This run uses the ASAP7 PDK with modified .lib files. The gates' delay, capacitance and power values were changed, so the results differ from those of the original ASAP7. The other PDK files (.lef, .gds, wire RC) are unchanged.

==> src/rtl/universal_shift_register.sv <==
// Parametrised universal shift register: hold, shift, rotate and parallel load,
// with a registered serial-out bit and a serial-shift frame counter/pulse.
module universal_shift_register #(
   parameter int unsigned          WIDTH     = 8,
   parameter logic [WIDTH-1:0]     RESET_VAL = '0,
   localparam int unsigned         CW        = $clog2(WIDTH)
) (
   input  logic             clk,
   input  logic             reset,
   input  logic             en_i,
   input  logic [2:0]       mode_i,
   input  logic             x_i,
   input  logic [WIDTH-1:0] d_i,
   output logic [WIDTH-1:0] sr_o,
   output logic             so_o,
   output logic [CW-1:0]    cnt_o,
   output logic             frame_o
);

   localparam logic [2:0] MODE_HOLD = 3'b000;
   localparam logic [2:0] MODE_SHL  = 3'b001;
   localparam logic [2:0] MODE_SHR  = 3'b010;
   localparam logic [2:0] MODE_ROL  = 3'b011;
   localparam logic [2:0] MODE_ROR  = 3'b100;
   localparam logic [2:0] MODE_LOAD = 3'b101;

   localparam logic [CW-1:0] CNT_LAST = CW'(WIDTH - 1);

   logic [WIDTH-1:0] sr_q, sr_d;
   logic             so_q, so_d;
   logic [CW-1:0]    cnt_q, cnt_d;
   logic             frame_q, frame_d;
   logic             serial_shift;

   // Next-state: operation select, then frame counting for serial shifts only.
   always_comb begin
      sr_d         = sr_q;
      so_d         = so_q;
      cnt_d        = cnt_q;
      frame_d      = 1'b0;
      serial_shift = 1'b0;

      if (en_i) begin
         case (mode_i)
            MODE_HOLD: ;
            MODE_SHL: begin
               sr_d         = {sr_q[WIDTH-2:0], x_i};
               so_d         = sr_q[WIDTH-1];
               serial_shift = 1'b1;
            end
            MODE_SHR: begin
               sr_d         = {x_i, sr_q[WIDTH-1:1]};
               so_d         = sr_q[0];
               serial_shift = 1'b1;
            end
            MODE_ROL: begin
               sr_d = {sr_q[WIDTH-2:0], sr_q[WIDTH-1]};
               so_d = sr_q[WIDTH-1];
            end
            MODE_ROR: begin
               sr_d = {sr_q[0], sr_q[WIDTH-1:1]};
               so_d = sr_q[0];
            end
            MODE_LOAD: begin
               sr_d  = d_i;
               cnt_d = '0;
            end
            default: ;
         endcase
      end

      if (serial_shift) begin
         if (cnt_q == CNT_LAST) begin
            cnt_d   = '0;
            frame_d = 1'b1;
         end else begin
            cnt_d = cnt_q + CW'(1);
         end
      end
   end

   always_ff @(posedge clk or posedge reset) begin
      if (reset) begin
         sr_q    <= RESET_VAL;
         so_q    <= 1'b0;
         cnt_q   <= '0;
         frame_q <= 1'b0;
      end else begin
         sr_q    <= sr_d;
         so_q    <= so_d;
         cnt_q   <= cnt_d;
         frame_q <= frame_d;
      end
   end

   assign sr_o    = sr_q;
   assign so_o    = so_q;
   assign cnt_o   = cnt_q;
   assign frame_o = frame_q;

endmodule

==> config.mk <==
export PLATFORM = asap7
export DESIGN_NAME = universal_shift_register
export DESIGN_NICKNAME = d
export VERILOG_FILES = /design/src/rtl/universal_shift_register.sv
export SDC_FILE = /design/constraint.sdc
export NUM_CORES = 1
export LEC_CHECK = 0
export ABC_AREA = 1
export BC_NLDM_LIB_FILES = /design/modified/asap7sc7p5t_AO_RVT_FF_nldm_211120.lib /design/modified/asap7sc7p5t_INVBUF_RVT_FF_nldm_220122.lib /design/modified/asap7sc7p5t_OA_RVT_FF_nldm_211120.lib /design/modified/asap7sc7p5t_SIMPLE_RVT_FF_nldm_211120.lib /design/modified/asap7sc7p5t_SEQ_RVT_FF_nldm_220123.lib
export BUFFER_PORTS_ARGS = -buffer_cell BUFx2_ASAP7_75t_R
export CAP_MARGIN = 40
export CELL_PAD_IN_SITES_DETAIL_PLACEMENT = 1
export CELL_PAD_IN_SITES_GLOBAL_PLACEMENT = 2
export CORE_MARGIN = 1
export CORE_UTILIZATION = 34
export CORNER = BC
export CTS_CLUSTER_DIAMETER = 20
export DETAILED_ROUTE_END_ITERATION = 10
export PLACE_DENSITY_LB_ADDON = 0.1
export SLEW_MARGIN = 10
export SYNTH_ARGS = -nofsm -noshare
export SYNTH_HDL_FRONTEND = slang
export SYNTH_SLANG_ARGS = --single-unit
==> constraint.sdc <==
# times in ps, capacitances in fF
create_clock -name clk -period 160 [get_ports clk]
set_clock_uncertainty 20 [all_clocks]
set_input_delay 24 -clock clk [delete_from_list [all_inputs] [get_ports clk]]
set_output_delay 24 -clock clk [all_outputs]
set_load 0.5 [all_outputs]
==> asap7_excerpts/config.mk <==
# Excerpt of asap7/config.mk
# A value set with ?= is a default, which the design's own settings replace.
export DONT_USE_CELLS          = *x1p*_ASAP7* *xp*_ASAP7*
export DONT_USE_CELLS          += SDF* ICG*
export PLACE_DENSITY ?= 0.60
export MIN_ROUTING_LAYER       ?= M2
export MIN_CLK_ROUTING_LAYER   ?= M4
export MAX_ROUTING_LAYER       ?= M7
==> asap7_excerpts/tech.lef <==
# Excerpt of asap7/lef/asap7_tech_1x_201209.lef
LAYER M1
  TYPE ROUTING ;
  DIRECTION VERTICAL ;
  PITCH 0.036 ;
  WIDTH 0.018 ;
END M1
LAYER M2
  TYPE ROUTING ;
  DIRECTION HORIZONTAL ;
  WIDTH 0.018 ;
  PITCH 0.045 0.036 ;
END M2
LAYER M3
  TYPE ROUTING ;
  DIRECTION VERTICAL ;
  PITCH 0.036 ;
  WIDTH 0.018 ;
END M3
LAYER M4
  TYPE ROUTING ;
  DIRECTION HORIZONTAL ;
  PITCH 0.048 ;
  WIDTH 0.024 ;
END M4
LAYER M5
  TYPE ROUTING ;
  DIRECTION VERTICAL ;
  PITCH 0.048 ;
  WIDTH 0.024 ;
END M5
LAYER M6
  TYPE ROUTING ;
  DIRECTION HORIZONTAL ;
  PITCH 0.064 ;
  WIDTH 0.032 ;
END M6
LAYER M7
  TYPE ROUTING ;
  DIRECTION VERTICAL ;
  PITCH 0.064 ;
  WIDTH 0.032 ;
  TYPE ROUTING ;
  DIRECTION VERTICAL ;
END M7
# Excerpt of asap7/lef/asap7sc7p5t_28_R_1x_220121a.lef
SITE asap7sc7p5t
  CLASS CORE ;
  SIZE 0.054 BY 0.270 ;
END asap7sc7p5t
==> asap7_excerpts/setRC.tcl <==
# Excerpt of asap7/setRC.tcl
# Resistance in kohm and capacitance in fF, per um of wire. Final timing uses extracted values instead.
set_layer_rc -layer M2 -resistance 4.62311E-02 -capacitance 1.84542E-01
set_layer_rc -layer M3 -resistance 3.63251E-02 -capacitance 1.53955E-01
set_layer_rc -layer M4 -resistance 2.03083E-02 -capacitance 1.89434E-01
set_layer_rc -layer M5 -resistance 1.93005E-02 -capacitance 1.71593E-01
set_layer_rc -layer M6 -resistance 1.18619E-02 -capacitance 1.76146E-01
set_layer_rc -layer M7 -resistance 1.25311E-02 -capacitance 1.47030E-01
set_wire_rc -signal -resistance 3.23151E-02 -capacitance 1.73323E-01
set_wire_rc -clock -resistance 5.13971E-02 -capacitance 1.44549E-01
==> asap7_excerpts/modified/cells.lib <==
/* Modified .lib (not the original ASAP7 values) */
/* Excerpt of the modified library that the flow read. It holds, for a selection of cell families,
   the type with the most instances after synthesis of run 1. It also covers part of the worst setup
   path after layout of run 1. Some of that path's arcs have their delay table, with only the index
   points near the path's slews and loads. Further tables are examples, with their first few index
   points only. All files have the units and conditions of the first. Other cells, attributes and
   tables are omitted. */
/* /design/modified/asap7sc7p5t_AO_RVT_FF_nldm_211120.lib (modified) */
library (asap7sc7p5t_AO_RVT_FF_nldm_211120) {
  delay_model : table_lookup;
  capacitive_load_unit (1,ff);
  leakage_power_unit : "1pW";
  time_unit : "1ps";
  voltage_unit : "1V";
  nom_voltage : 0.77;
  lu_table_template (delay_template_7x7_x1) {
    variable_1 : input_net_transition;
    variable_2 : total_output_net_capacitance;
  }
  cell (AOI21x1_ASAP7_75t_R) {
    area : 0.11664;
    leakage_power () {
      value : 71.0975;
    }
    pin (Y) {
      direction : output;
      function : "(!A1 * !B) + (!A2 * !B)";
      timing () {
        related_pin : "A1";
        timing_sense : negative_unate;
        timing_type : combinational;
        cell_rise (delay_template_7x7_x1) {
          index_1 ("5, 10, 20");
          index_2 ("0.36, 0.72");
          values ( \
            "7.46017, 8.75546", \
            "8.63544, 10.0754", \
            "10.2434, 11.9014" \
          );
        }
      }
    }
    pin (A1) {
      direction : input;
      capacitance : 1.05382;
    }
    pin (A2) {
      direction : input;
      capacitance : 0.926304;
    }
    pin (B) {
      direction : input;
      capacitance : 1.05538;
    }
  }
}
/* /design/modified/asap7sc7p5t_INVBUF_RVT_FF_nldm_220122.lib (modified) */
library (asap7sc7p5t_INVBUF_RVT_FF_nldm_211120) {
  lu_table_template (delay_template_7x7_x1) {
    variable_1 : input_net_transition;
    variable_2 : total_output_net_capacitance;
  }
  power_lut_template (power_template_7x7_x1) {
    variable_1 : input_transition_time;
    variable_2 : total_output_net_capacitance;
  }
  cell (BUFx2_ASAP7_75t_R) {
    area : 0.0729;
    pin (Y) {
      direction : output;
      function : "A";
      timing () {
        related_pin : "A";
        timing_sense : positive_unate;
        timing_type : combinational;
        cell_rise (delay_template_7x7_x1) {
          index_1 ("5, 10, 20");
          index_2 ("1.44, 2.88, 5.76");
          values ( \
            "11.293, 13.3283, 16.9373", \
            "12.65, 14.6801, 18.2912", \
            "15.0548, 17.0722, 20.6742" \
          );
        }
      }
    }
    pin (A) {
      direction : input;
      capacitance : 0.640517;
    }
  }
  cell (BUFx6f_ASAP7_75t_R) {
    area : 0.1458;
    leakage_power () {
      value : 219.181;
    }
    pin (Y) {
      direction : output;
      function : "A";
    }
    pin (A) {
      direction : input;
      capacitance : 1.47981;
    }
  }
  cell (INVx1_ASAP7_75t_R) {
    area : 0.04374;
    leakage_power () {
      value : 15.9819;
    }
    pin (Y) {
      direction : output;
      function : "!A";
      timing () {
        related_pin : "A";
        timing_sense : negative_unate;
        timing_type : combinational;
        cell_rise (delay_template_7x7_x1) {
          index_1 ("40, 80, 160");
          index_2 ("0.72, 1.44, 2.88");
          values ( \
            "10.1927, 13.5399, 18.8678", \
            "13.6998, 18.2954, 25.3977", \
            "18.8082, 24.9087, 34.3717" \
          );
        }
      }
      internal_power () {
        related_pin : "A";
        rise_power (power_template_7x7_x1) {
          index_1 ("5, 10");
          index_2 ("0.72, 1.44");
          values ( \
            "0.159236, 0.163999", \
            "0.153317, 0.156183" \
          );
        }
      }
    }
    pin (A) {
      direction : input;
      capacitance : 0.55381;
    }
  }
}
/* /design/modified/asap7sc7p5t_OA_RVT_FF_nldm_211120.lib (modified) */
library (asap7sc7p5t_OA_RVT_FF_nldm_211120) {
  lu_table_template (delay_template_7x7_x1) {
    variable_1 : input_net_transition;
    variable_2 : total_output_net_capacitance;
  }
  power_lut_template (power_template_7x7_x1) {
    variable_1 : input_transition_time;
    variable_2 : total_output_net_capacitance;
  }
  cell (OAI21x1_ASAP7_75t_R) {
    area : 0.11664;
    leakage_power () {
      value : 64.1022;
    }
    pin (Y) {
      direction : output;
      function : "(!A1 * !A2) + (!B)";
      timing () {
        related_pin : "A1";
        timing_sense : negative_unate;
        timing_type : combinational;
        cell_rise (delay_template_7x7_x1) {
          index_1 ("5, 10");
          index_2 ("0.72, 1.44, 2.88");
          values ( \
            "7.85282, 9.82624, 13.6444", \
            "9.40341, 11.3459, 15.1757" \
          );
        }
      }
      internal_power () {
        related_pin : "B";
        when : "(!A1 * A2)";
        rise_power (power_template_7x7_x1) {
          index_1 ("5, 10, 20");
          index_2 ("0.72, 1.44, 2.88");
          values ( \
            "0.372115, 0.37931, 0.389317", \
            "0.363494, 0.367836, 0.37701", \
            "0.363597, 0.366892, 0.370325" \
          );
        }
      }
    }
    pin (A1) {
      direction : input;
      capacitance : 1.00376;
    }
    pin (A2) {
      direction : input;
      capacitance : 0.873925;
    }
    pin (B) {
      direction : input;
      capacitance : 1.1169;
    }
  }
}
/* /design/modified/asap7sc7p5t_SIMPLE_RVT_FF_nldm_211120.lib (modified) */
library (asap7sc7p5t_SIMPLE_RVT_FF_nldm_250407) {
  lu_table_template (delay_template_7x7) {
    variable_1 : input_net_transition;
    variable_2 : total_output_net_capacitance;
  }
  cell (AND4x1_ASAP7_75t_R) {
    area : 0.10206;
    cell_leakage_power : 28.599;
    leakage_power () {
      value : 28.599;
    }
    pin (Y) {
      direction : output;
      function : "(A * B * C * D)";
      timing () {
        related_pin : "A";
        timing_sense : positive_unate;
        timing_type : combinational;
        cell_rise (delay_template_7x7) {
          index_1 ("5, 10, 20");
          index_2 ("0.72, 1.44");
          values ( \
            "19.7957, 22.7964", \
            "20.9996, 23.9989", \
            "23.6944, 26.6802" \
          );
        }
      }
    }
    pin (A) {
      direction : input;
      capacitance : 0.506344;
    }
    pin (B) {
      direction : input;
      capacitance : 0.472671;
    }
    pin (C) {
      direction : input;
      capacitance : 0.471325;
    }
    pin (D) {
      direction : input;
      capacitance : 0.485143;
    }
  }
  cell (NAND2x1_ASAP7_75t_R) {
    area : 0.08748;
    cell_leakage_power : 53.3066;
    leakage_power () {
      value : 53.3066;
    }
    pin (Y) {
      direction : output;
      function : "(!A) + (!B)";
      timing () {
        related_pin : "A";
        timing_sense : negative_unate;
        timing_type : combinational;
        cell_rise (delay_template_7x7) {
          index_1 ("5, 10, 20");
          index_2 ("0.72, 1.44");
          values ( \
            "10.5467, 13.2698", \
            "12.7758, 15.5152", \
            "16.7202, 19.9796" \
          );
        }
      }
    }
    pin (A) {
      direction : input;
      capacitance : 1.21925;
    }
    pin (B) {
      direction : input;
      capacitance : 1.22102;
    }
  }
  cell (NOR2x2_ASAP7_75t_R) {
    area : 0.1458;
    cell_leakage_power : 70.6462;
    leakage_power () {
      value : 70.6462;
    }
    pin (Y) {
      direction : output;
      function : "(!A * !B)";
      timing () {
        related_pin : "A";
        timing_sense : negative_unate;
        timing_type : combinational;
        cell_rise (delay_template_7x7) {
          index_1 ("5, 10, 20");
          index_2 ("1.44, 2.88, 5.76");
          values ( \
            "9.90306, 12.699, 18.1582", \
            "11.6457, 14.5389, 20.0313", \
            "13.8959, 17.3566, 23.4522" \
          );
        }
      }
    }
    pin (A) {
      direction : input;
      capacitance : 1.85531;
    }
    pin (B) {
      direction : input;
      capacitance : 1.95939;
    }
  }
  cell (OR4x1_ASAP7_75t_R) {
    area : 0.10206;
    cell_leakage_power : 62.8269;
    leakage_power () {
      value : 62.8269;
    }
    pin (Y) {
      direction : output;
      function : "(A) + (B) + (C) + (D)";
      timing () {
        related_pin : "A";
        timing_sense : positive_unate;
        timing_type : combinational;
        cell_rise (delay_template_7x7) {
          index_1 ("5, 10");
          index_2 ("0.72, 1.44");
          values ( \
            "9.46495, 11.4192", \
            "10.8173, 12.7739" \
          );
        }
      }
    }
    pin (A) {
      direction : input;
      capacitance : 0.551821;
    }
    pin (B) {
      direction : input;
      capacitance : 0.515462;
    }
    pin (C) {
      direction : input;
      capacitance : 0.514361;
    }
    pin (D) {
      direction : input;
      capacitance : 0.529572;
    }
  }
  cell (TIEHIx1_ASAP7_75t_R) {
    area : 0.04374;
    cell_leakage_power : 0.44972;
    leakage_power () {
      value : 0.44972;
    }
    pin (H) {
      direction : output;
      function : "1";
    }
  }
  cell (XNOR2x2_ASAP7_75t_R) {
    area : 0.16038;
    cell_leakage_power : 112.686;
    leakage_power () {
      value : 112.686;
    }
    pin (Y) {
      direction : output;
      function : "(A * B) + (!A * !B)";
      timing () {
        related_pin : "A";
        timing_sense : non_unate;
        timing_type : combinational;
        cell_rise (delay_template_7x7) {
          index_1 ("5, 10");
          index_2 ("1.44, 2.88, 5.76");
          values ( \
            "31.9324, 35.4242, 41.6932", \
            "33.7117, 37.2118, 43.4745" \
          );
        }
      }
    }
    pin (A) {
      direction : input;
      capacitance : 0.887437;
    }
    pin (B) {
      direction : input;
      capacitance : 0.831759;
    }
  }
}
/* /design/modified/asap7sc7p5t_SEQ_RVT_FF_nldm_220123.lib (modified) */
library (asap7sc7p5t_SEQ_RVT_FF_nldm_220123) {
  lu_table_template (delay_template_7x7) {
    variable_1 : input_net_transition;
    variable_2 : total_output_net_capacitance;
  }
  power_lut_template (passive_power_template_7x1) {
    variable_1 : input_transition_time;
  }
  cell (DFFASRHQNx1_ASAP7_75t_R) {
    area : 0.37908;
    leakage_power () {
      value : 112.496;
    }
    pin (QN) {
      direction : output;
      function : "IQN";
      timing () {
        related_pin : "CLK";
        timing_sense : non_unate;
        timing_type : rising_edge;
        cell_fall (delay_template_7x7) {
          index_1 ("10, 20, 40");
          index_2 ("1.44, 2.88, 5.76, 11.52");
          values ( \
            "49.1141, 56.5046, 67.7721, 85.9483", \
            "52.3855, 59.7859, 71.0541, 89.2271", \
            "57.2372, 64.6269, 75.9042, 94.0884" \
          );
        }
      }
    }
    pin (CLK) {
      direction : input;
      capacitance : 0.39749;
      internal_power () {
        when : "(!D * !RESETN * !SETN * !QN)";
        rise_power (passive_power_template_7x1) {
          index_1 ("5, 10");
          values ( \
            "0.377985, 0.372516" \
          );
        }
      }
    }
    pin (D) {
      direction : input;
      capacitance : 0.492509;
    }
    pin (RESETN) {
      direction : input;
      capacitance : 0.634298;
    }
    pin (SETN) {
      direction : input;
      capacitance : 0.919923;
    }
    ff (IQN,IQNN) {
      clear : "!SETN";
      clocked_on : "CLK";
      next_state : "!D";
      preset : "!RESETN";
    }
  }
}
The following results are with the modified .lib, not the original.
======== Use of the excerpt's cells after synthesis of run 1 ========
cells by type
  library cell                   count  total area (um^2)
  OAI21x1                        34     3.966
  INVx1                          26     1.137
  DFFASRHQNx1                    13     4.928
  AOI21x1                        6      0.700
  OR4x1                          6      0.612
  NAND2x1                        5      0.437
  NOR2x2                         4      0.583
  AND4x1                         4      0.408
  BUFx6f                         3      0.437
  BUFx2                          2      0.146
  XNOR2x2                        1      0.160
  TIEHIx1                        1      0.044
  types not in the excerpt (11)  24     2.231
  total                          129    15.790

======== Slew, load and delay along the final worst setup path of run 1 ========
Loads are pin plus wire capacitance. Wire resistance can move a delay away from a plain table lookup.
launch
  path kind ............................... register -> output
  launch clock arrival .................... 25.5 ps
arc by arc
  library cell  arc      transitions  wire delay to the input (ps)  slew at the input (ps)  load (fF)  cell delay (ps)
  DFFASRHQNx1   CLK->QN  rise->fall   0.0                           12.8                    4.49       63.4
  INVx1         A->Y     fall->rise   0.2                           42.8                    0.76       10.6
  BUFx2         A->Y     rise->rise   0.1                           12.5                    0.66       12.1
at the end point
  arrival time ............................ 112.1 ps
  required time ........................... 116.0 ps
  path slack .............................. 3.9 ps

The following results are with the modified .lib, not the original.
==> results.json, run 1 <==
{
  "status": "complete, no violations",
  "r2r_start": "cnt_o[1]",
  "synth-seq-cells": 13,
  "route.detailed.drc": 0,
  "fin_cells": 236,
  "utilization_pct": 48.8,
  "num_antenna_cells": 0,
  "finalPower_uw": 457,
  "syn_avg_cell_area_um2": 0.122,
  "dr_wl_m3_um": 153,
  "htree_num_levels": 1,
  "grt_max_degree": 15,
  "arrival_ps": 112,
  "grt_usage_pct": 5.43,
  "die_w_um": 8.81,
  "m4_length_um": 22,
  "io_buffers": 27,
  "slew_headroom_pct": 82.3,
  "drive_gt1_share_pct": 36.7,
  "crit_fanout": 4,
  "critPathLaunchType": "register",
  "max_cap_viol_count": 0,
  "synth_cell_types": 23,
  "critical_path_required_ps": 116,
  "grt_pass1_vias": 1254,
  "wl_m2_um": 132,
  "io_pins": 28,
  "worstSetupPathType": "reg -> out",
  "overflow": 0,
  "postRouteAntennaNets": 0,
  "core_um2": 43.7,
  "wl_um": 322,
  "cts_tree": "built",
  "top_layer_used": "M5",
  "fillers": 343,
  "clkTransAtPathRegs_ps": 13,
  "viasPerCell": 5.45,
  "layout_common_cells": "OAI21x1 (34), BUFx2 (32), INVx1 (25)",
  "ys_seq_area_share_pct": 31.2,
  "ir_drop_uv": 2720,
  "r2r_slack_ps": 6,
  "multi_input_comb_area_um2": 8.73,
  "gp_congestion": 0.492,
  "insertion_delay_ps": 26,
  "hp-class": "in -> async",
  "vias": 1287,
  "setup_ws_ps": 3.89,
  "post-route-period-util_pct": 97.6,
  "syn2layout_area_growth_pct": 35.3,
  "die_area_um2": 77.7,
  "powerDensity_nw_per_um2": 21400,
  "synth.cell_area_um2": 15.8,
  "r2r-end": "cnt_o[2]",
  "cts_buffers": 3,
  "cts_sinks": 13,
  "rsz0062_at_grt": "false",
  "finalHoldViolCount": 0,
  "fmax_ghz": 6.41,
  "grt_pass1_wl_um": 542,
  "slew_viol_final": 0,
  "drtPass1Iterations": 1,
  "initial_core_util_pct": 36.1,
  "p_leak_uw": 0.00776,
  "dp.cells": 226,
  "die_y_um": 8.81,
  "nets": 204,
  "wl_per_cell_um": 1.36,
  "drt_iter0_drc": 0,
  "final_common_cell": "OAI21x1",
  "hpwl_um": 282,
  "ys_warn_count": 1,
  "synth_cells": 129,
  "worstMarginPinSlew_ps": 56.5,
  "dp_slack_ps": -7.64,
  "cp-end-kind": "output pin",
  "cts.path.max_buffers": 2,
  "reg2reg_depth": 3,
  "tns_ps": 0,
  "setup_viol": 0,
  "seq_area_um2": 4.93,
  "rows": 24,
  "period_needed_ps": 156,
  "clock_tree.root_cell": "BUFx2"
}
[power breakdown]
group	total, µW	switching (µW)	internal [µW]
Sequential	184	28.3	155
Combinational	216	105	111
Clock	57.5	34.6	22.9
Total	457	167	289
[cell families (layout without fill, tap and decap cells)]
group | count (synthesis) | count (layout) | share of synthesized area [%]
AOI/OAI and AO/OA | 46 | 46 | 33.0
buffers and inverters | 36 | 83 | 13.2
and+or+nand+nor | 31 | 31 | 20.3
DFF | 13 | 13 | 31.2
xor gates and xnor gates | 2 | 2 | 2.03
other | 1 | 13 | 0.277
[state kept, by name (all words and copies together), names as in the netlist]
register  cells
cnt_o         3
frame_o       1
so_o          1
sr_o          8
[area by class of cell]
class                           instances  area share (%)
Clock buffer                            3            1.02
Clock inverter                          1           0.205
Inverter                               30            6.69
Multi-Input combinational cell         79            40.9
Sequential cell                        13            23.1
Tap cell                               48            6.55
Tie cell                               13            2.66
Timing Repair Buffer                   49            18.9
[layer usage]
metal	vias to the layer above	track usage, %
M4	12	1.60
M3	42	10.7
M7	-	0
M2	709	11.6
M5	0	2.56
M6	0	0
M1	524	-
[metrics by stage]
step	hold slack [ps]	area, µm²
final	3.54	21.4
after detailed placement	11.4	20.6
after floorplan	-2.56	16.3
after global routing	4.03	21.4
after global placement	11.0	20.6
after CTS	4.13	21.1
[synthesized netlist by cell type]
cell type | instances | area share, %
OAI21x1 | 34 | 25
INVx1 | 26 | 7.2
DFFASRHQNx1 | 13 | 31
AOI21x1 | 6 | 4.4
OR4x1 | 6 | 3.9
AO21x1 | 5 | 2.8
NAND2x1 | 5 | 2.8
AND4x1 | 4 | 2.6
NOR2x1 | 4 | 2.2
NOR2x2 | 4 | 3.7
BUFx6f | 3 | 2.8
INVx2 | 3 | 1.1
OR3x1 | 3 | 1.7
AND2x2 | 2 | 1.1
AND2x4 | 2 | 1.8
BUFx2 | 2 | 0.92
AND3x1 | 1 | 0.55
AO21x2 | 1 | 0.65
BUFx4f | 1 | 0.74
INVx3 | 1 | 0.46
TIEHIx1 | 1 | 0.28
XNOR2x2 | 1 | 1.0
XOR2x2 | 1 | 1.0
[worst max-delay path by stage]
stage / start / endpoint / slack (ps) / cells after the start
3_5_place_dp: mode_i[1] / cnt_o[1] / -8 / 6
3_3_place_gp: mode_i[1] / sr_o[1] / -5 / 8
5_1_grt: sr_o[4] / sr_o[4] / 0.1 / 2
2_1_floorplan: cnt_o[0] / cnt_o[2] / 2 / 3
6_report: sr_o[4] / sr_o[4] / 4 / 2
4_1_cts: cnt_o[1] / cnt_o[1] / 0.2 / 3
[critical path, cell delays in order, from the launching register on]
cell         delay, ps
DFFASRHQNx1         63
INVx1               11
BUFx2               12
[what timing repair did]
item	in CTS	in global routing
hold endpoints to repair	16	0
hold buffers	3	0
setup endpoints to repair	1	4
setup buffers	0	3
resized for setup	1	3
(Power assumes the default switching activity.)
==> run 2: changes to the inputs <==
--- a/config.mk
+++ b/config.mk
@@ -11,6 +11,7 @@
 export CAP_MARGIN = 40
 export CELL_PAD_IN_SITES_DETAIL_PLACEMENT = 1
 export CELL_PAD_IN_SITES_GLOBAL_PLACEMENT = 2
+export CORE_ASPECT_RATIO = 0.9
 export CORE_MARGIN = 1
 export CORE_UTILIZATION = 34
 export CORNER = BC
==> constraint.sdc (replaced) <==
# times in ps, capacitances in fF
create_clock -name clk -period 150 [get_ports clk]
set_clock_uncertainty 20 [all_clocks]
set_input_delay 22.5 -clock clk [delete_from_list [all_inputs] [get_ports clk]]
set_output_delay 22.5 -clock clk [all_outputs]
set_load 0.5 [all_outputs]
The following results are with the modified .lib, not the original.
==> results.json, run 2 (synthesis results as in run 1) <==
{
  "cts_buffers": 3,
  "use_m4_pct": 1.61,
  "slew_headroom_pct": 80.3,
  "largest_reg_flops": 8,
  "fmax_ghz": 6.22,
  "cts_sinks": 13,
  "wl_per_cell_um": 1.46,
  "setup_ws_ps": -10.7,
  "critical_path_required_ps": 142,
  "m2_usage_pct": 13.2,
  "die_y_um": 8.47,
  "slew_viol_final": 0,
  "post-route-period-util_pct": 107,
  "multi_input_comb_area_um2": 8.79,
  "critPathLaunchType": "register",
  "gp_congestion": 0.497,
  "rows": 23,
  "worstSetupPathType": "reg -> reg",
  "viasPerCell": 5.37,
  "violations": "setup timing",
  "clock_tree.root_cell": "BUFx2",
  "p_leak_uw": 0.00872,
  "ir_drop_uv": 5710,
  "crit_fanout": 2,
  "seq_area_um2": 4.93,
  "vias": 1316,
  "dp_slack_ps": -17.8,
  "setup_viol": 5,
  "drt_iter0_drc": 14,
  "io_pins": 28,
  "die_area_um2": 77.7,
  "grt_usage_pct": 6.26,
  "grt_busiest_layer": "M3",
  "grt_max_degree": 15,
  "die_w_um": 9.18,
  "layout_common_cells": "OAI21x1 (34), BUFx2 (30), BUFx3 (30)",
  "m3_usage_pct": 13.3,
  "period_needed_ps": 161,
  "worstMarginPinSlew_ps": 63.0,
  "cts.path.max_buffers": 2,
  "overflow": 0,
  "fin_cells": 245,
  "powerDensity_nw_per_um2": 24400,
  "hp-class": "in -> async",
  "drtPass1Iterations": 3,
  "nets": 215,
  "rsz0062_at_grt": "true",
  "hpwl_um": 290,
  "final_common_cell": "OAI21x1",
  "max_cap_viol_count": 0,
  "drive_gt1_share_pct": 42.2,
  "grt_pass1_vias": 1363,
  "utilization_pct": 50.7,
  "route.detailed.drc": 0,
  "finalHoldViolCount": 0,
  "cp-end-kind": "register",
  "core_um2": 44.3,
  "status": "finished with violations",
  "io_buffers": 27,
  "dp.cells": 227,
  "fillers": 357,
  "grt_pass1_wl_um": 623,
  "syn2layout_area_growth_pct": 42.2,
  "postRouteAntennaNets": 0,
  "cts_tree": "built",
  "tns_ps": -33.1,
  "insertion_delay_ps": 27,
  "clkTransAtPathRegs_ps": 16,
  "arrival_ps": 153,
  "htree_num_levels": 1,
  "initial_core_util_pct": 35.7,
  "wl_um": 357,
  "num_antenna_cells": 0
}
[run 2: cell types whose count changed in the layout (fill, tap and decap cells not counted)]
| cell | before | now |
|---|---|---|
| NAND2x1 | 5 | 4 |
| INVx1 | 25 | 22 |
| BUFx4f | 0 | 1 |
| BUFx3 | 17 | 30 |
| BUFx2 | 32 | 30 |
| NAND2x2 | 0 | 1 |
| INVx2 | 4 | 6 |
[run 2: area by class of cell]
class	count	area share, %
multi-input cells	79	39.2
repair buffers	60	22.4
flip-flops and latches	13	21.9
inverters	30	6.49
well taps	46	5.97
tie cells	13	2.53
clock buffers	4	1.49
[run 2: repair_timing]
action                                  CTS  global route
hold buffers                              3             0
pin swaps                                 2             3
gates resized for setup                   7             2
cloned                                    0             0
setup buffers                            10             1
endpoints found under the hold margin    19             0
endpoints found under the setup margin   12            11
[run 2: worst paths after layout]
kind                       slack [ps]        to      from  cells past startpoint
max reg2reg                       -11  cnt_o[1]  cnt_o[0]                      4
min                                 1   sr_o[6]     reset                      4
min in group clk                    2   sr_o[1]    d_i[1]                      6
min reg2reg                        27      so_o      so_o                      3
max                               -11  cnt_o[1]  cnt_o[0]                      4
max in group asynchronous          95   sr_o[0]     reset                      4
[run 2: per-stage QoR]
step	total power, µW	cell area, µm²	hold WS (ps)
floorplan	342	16.3	-4.06
CTS	546	22.3	0.701
finish	549	22.5	1.00
global route	574	22.5	1.72
global placement	421	20.8	10.2
detailed placement	425	20.8	10.7
[run 2: per-layer routing]
| layer | wire, µm | share of wire [%] | vias to the layer above |
|---|---|---|---|
| M1 | - | - | 546 |
| M2 | 143 | 40 | 720 |
| M3 | 183 | 51 | 34 |
| M4 | 15 | 4.2 | 16 |
| M5 | 14 | 3.9 | 0 |
| M6 | 0 | 0 | 0 |
| M7 | 0 | 0 | - |
[run 2: worst max-delay path, stage by stage (launching register included)]
cell,delay (ps)
DFFASRHQNx1,54
BUFx3,16
BUFx3,11
XNOR2x2,37
OAI21x1,9
[run 2: power by group]
part | internal, µW | switching [µW]
logic | 148 | 135
clock network | 36.6 | 43.4
registers | 165 | 20.2
total | 350 | 199
==> run 3: changes to the inputs <==
--- a/config.mk
+++ b/config.mk
@@ -6,6 +6,7 @@
 export NUM_CORES = 1
 export LEC_CHECK = 0
 export ABC_AREA = 1
+export ABC_CLOCK_PERIOD_IN_PS = 150
 export BC_NLDM_LIB_FILES = /design/modified/asap7sc7p5t_AO_RVT_FF_nldm_211120.lib /design/modified/asap7sc7p5t_INVBUF_RVT_FF_nldm_220122.lib /design/modified/asap7sc7p5t_OA_RVT_FF_nldm_211120.lib /design/modified/asap7sc7p5t_SIMPLE_RVT_FF_nldm_211120.lib /design/modified/asap7sc7p5t_SEQ_RVT_FF_nldm_220123.lib
 export BUFFER_PORTS_ARGS = -buffer_cell BUFx2_ASAP7_75t_R
 export CAP_MARGIN = 40
@@ -15,6 +16,7 @@
 export CORE_MARGIN = 1
 export CORE_UTILIZATION = 34
 export CORNER = BC
+export CTS_BUF_LIST = BUFx8_ASAP7_75t_R BUFx16f_ASAP7_75t_R
 export CTS_CLUSTER_DIAMETER = 20
 export DETAILED_ROUTE_END_ITERATION = 10
 export PLACE_DENSITY_LB_ADDON = 0.1
The following results are with the modified .lib, not the original.
==> results.json, run 3 (synthesis results as in run 1) <==
{
  "status": "finished with violations",
  "violations": "setup timing",
  "io_buffers": 27,
  "gp_congestion": 0.497,
  "fmax_ghz": 6.26,
  "grt_max_degree": 15,
  "p_seq_share_pct": 31.7,
  "drtPass1Iterations": 2,
  "p_int_uw": 389,
  "clock_tree.root_cell": "BUFx8",
  "postRouteAntennaNets": 0,
  "cts.path.max_buffers": 2,
  "die_area_um2": 77.7,
  "max_cap_viol_count": 0,
  "hp-class": "in -> async",
  "die_y_um": 8.47,
  "worstMarginPinSlew_ps": 63.3,
  "wl_per_cell_um": 1.46,
  "cp_cell_sequence": "BUFx3 > BUFx3 > XNOR2x2 > OAI21x1",
  "grt_pass1_vias": 1377,
  "drt_iter0_drc": 14,
  "overflow": 0,
  "crit_slowest_cell": "DFFASRHQNx1",
  "wl_m2_um": 143,
  "drive_gt1_share_pct": 41.9,
  "hpwl_um": 290,
  "max_stage_delay_ps": 52,
  "vias": 1339,
  "postPlaceCellArea_um2": 20.8,
  "io_pins": 28,
  "p_sw_uw": 200,
  "viasPerCell": 5.49,
  "largest_reg_flops": 8,
  "powerDensity_nw_per_um2": 26000,
  "swShare_pct": 33.9,
  "stdcell_area_um2": 22.6,
  "arrival_ps": 152,
  "num_antenna_cells": 0,
  "ir_drop_uv": 6850,
  "wl_um": 356,
  "worstSetupPathType": "reg -> reg",
  "cts_buffers": 3,
  "setup_viol": 5,
  "final_common_cell": "OAI21x1",
  "slew_viol_final": 0,
  "critPathLaunchType": "register",
  "combPwrFrac_pct": 47.2,
  "syn2layout_area_growth_pct": 43.1,
  "clkTransAtPathRegs_ps": 8,
  "rsz0062_at_grt": "true",
  "p_leak_uw": 0.00881,
  "fillers": 352,
  "m4_length_um": 16,
  "cp-end-kind": "register",
  "crit_buf_inv": 2,
  "slew_headroom_pct": 80.2,
  "post-route-period-util_pct": 107,
  "cts_sinks": 13,
  "crit_fanout": 2,
  "cp_top_family": "flip-flops",
  "critical_path_required_ps": 143,
  "htree_num_levels": 1,
  "dr_wl_m3_um": 180,
  "rows": 23,
  "finalHoldViolCount": 0,
  "grt_pass1_wl_um": 624,
  "grt_usage_pct": 6.26,
  "period_needed_ps": 160,
  "cp_common_cell": "BUFx3",
  "initial_core_util_pct": 35.7,
  "cts_tree": "built",
  "layout_common_cells": "OAI21x1 (34), BUFx2 (28), BUFx3 (28)",
  "tns_ps": -31.0,
  "core_um2": 44.3,
  "nets": 214,
  "setup_ws_ps": -9.87,
  "insertion_delay_ps": 29,
  "route.detailed.drc": 0,
  "die_w_um": 9.18,
  "p_clk_share_pct": 21.0
}
-- run 3: final timing paths --
kind	from	end	slack, ps	depth (start not counted)
setup / recovery	cnt_o[0]	cnt_o[1]	-10	4
hold / removal	reset	sr_o[6]	2	4
setup reg to reg	cnt_o[0]	cnt_o[1]	-10	4
hold reg to reg	so_o	so_o	27	3
max in group asynchronous	reset	sr_o[0]	95	4
min in group clk	d_i[1]	sr_o[1]	2	6
-- run 3: area by class of cell --
type                            count  area [µm²]  share of cell area (%)
Sequential cell                    13        4.93                    21.8
Clock buffer                        3       0.525                    2.32
Tap cell                           46        1.34                    5.94
Timing Repair Buffer               59        4.93                    21.8
Multi-Input combinational cell     79        8.79                    38.9
Tie cell                           13       0.569                    2.52
Clock inverter                      1      0.0583                   0.258
Inverter                           30        1.46                    6.45
-- run 3: layer usage --
| layer | global-route usage, % | up-vias | share of wire, % |
|---|---|---|---|
| M1 | - | 544 | - |
| M4 | 1.56 | 16 | 4.5 |
| M5 | 2.20 | 0 | 4.5 |
| M7 | 0 | - | 0 |
| M3 | 13.5 | 48 | 51 |
| M2 | 13.1 | 731 | 40 |
| M6 | 0 | 0 | 0 |
-- run 3: through the flow --
step	std cells	setup slack [ps]	hold WS [ps]	total power, µW	util (%)
floorplan	141	-5.33	-4.06	342	-
global placement	227	-15.7	10.2	421	46.9
detailed placement	227	-17.8	10.7	425	46.9
CTS	243	-9.11	1.55	587	50.7
global route	244	-11.8	3.55	614	51.1
finish	244	-9.87	1.61	589	51.1
-- run 3: worst register-to-register path: stages (launching register included) --
cell and delay, ps:
DFFASRHQNx1 52, BUFx3 16, BUFx3 11, XNOR2x2 37, OAI21x1 9
-- run 3: repair_timing --
item                       in CTS  in global routing
gates cloned                    0                  0
gates resized for setup         6                  2
hold buffers                    3                  0
setup buffers                   9                  1
hold endpoints to repair       18                  0
setup endpoints to repair      11                 11
pin swaps                       2                  3
-- run 3: power groups by stage --
stage	clock, µW	combinational (µW)	sequential [µW]
after floorplan	0	144	198
after global placement	0	221	200
after detailed placement	0	224	201
after CTS	127	274	186
after global routing	131	295	189
final	124	278	187
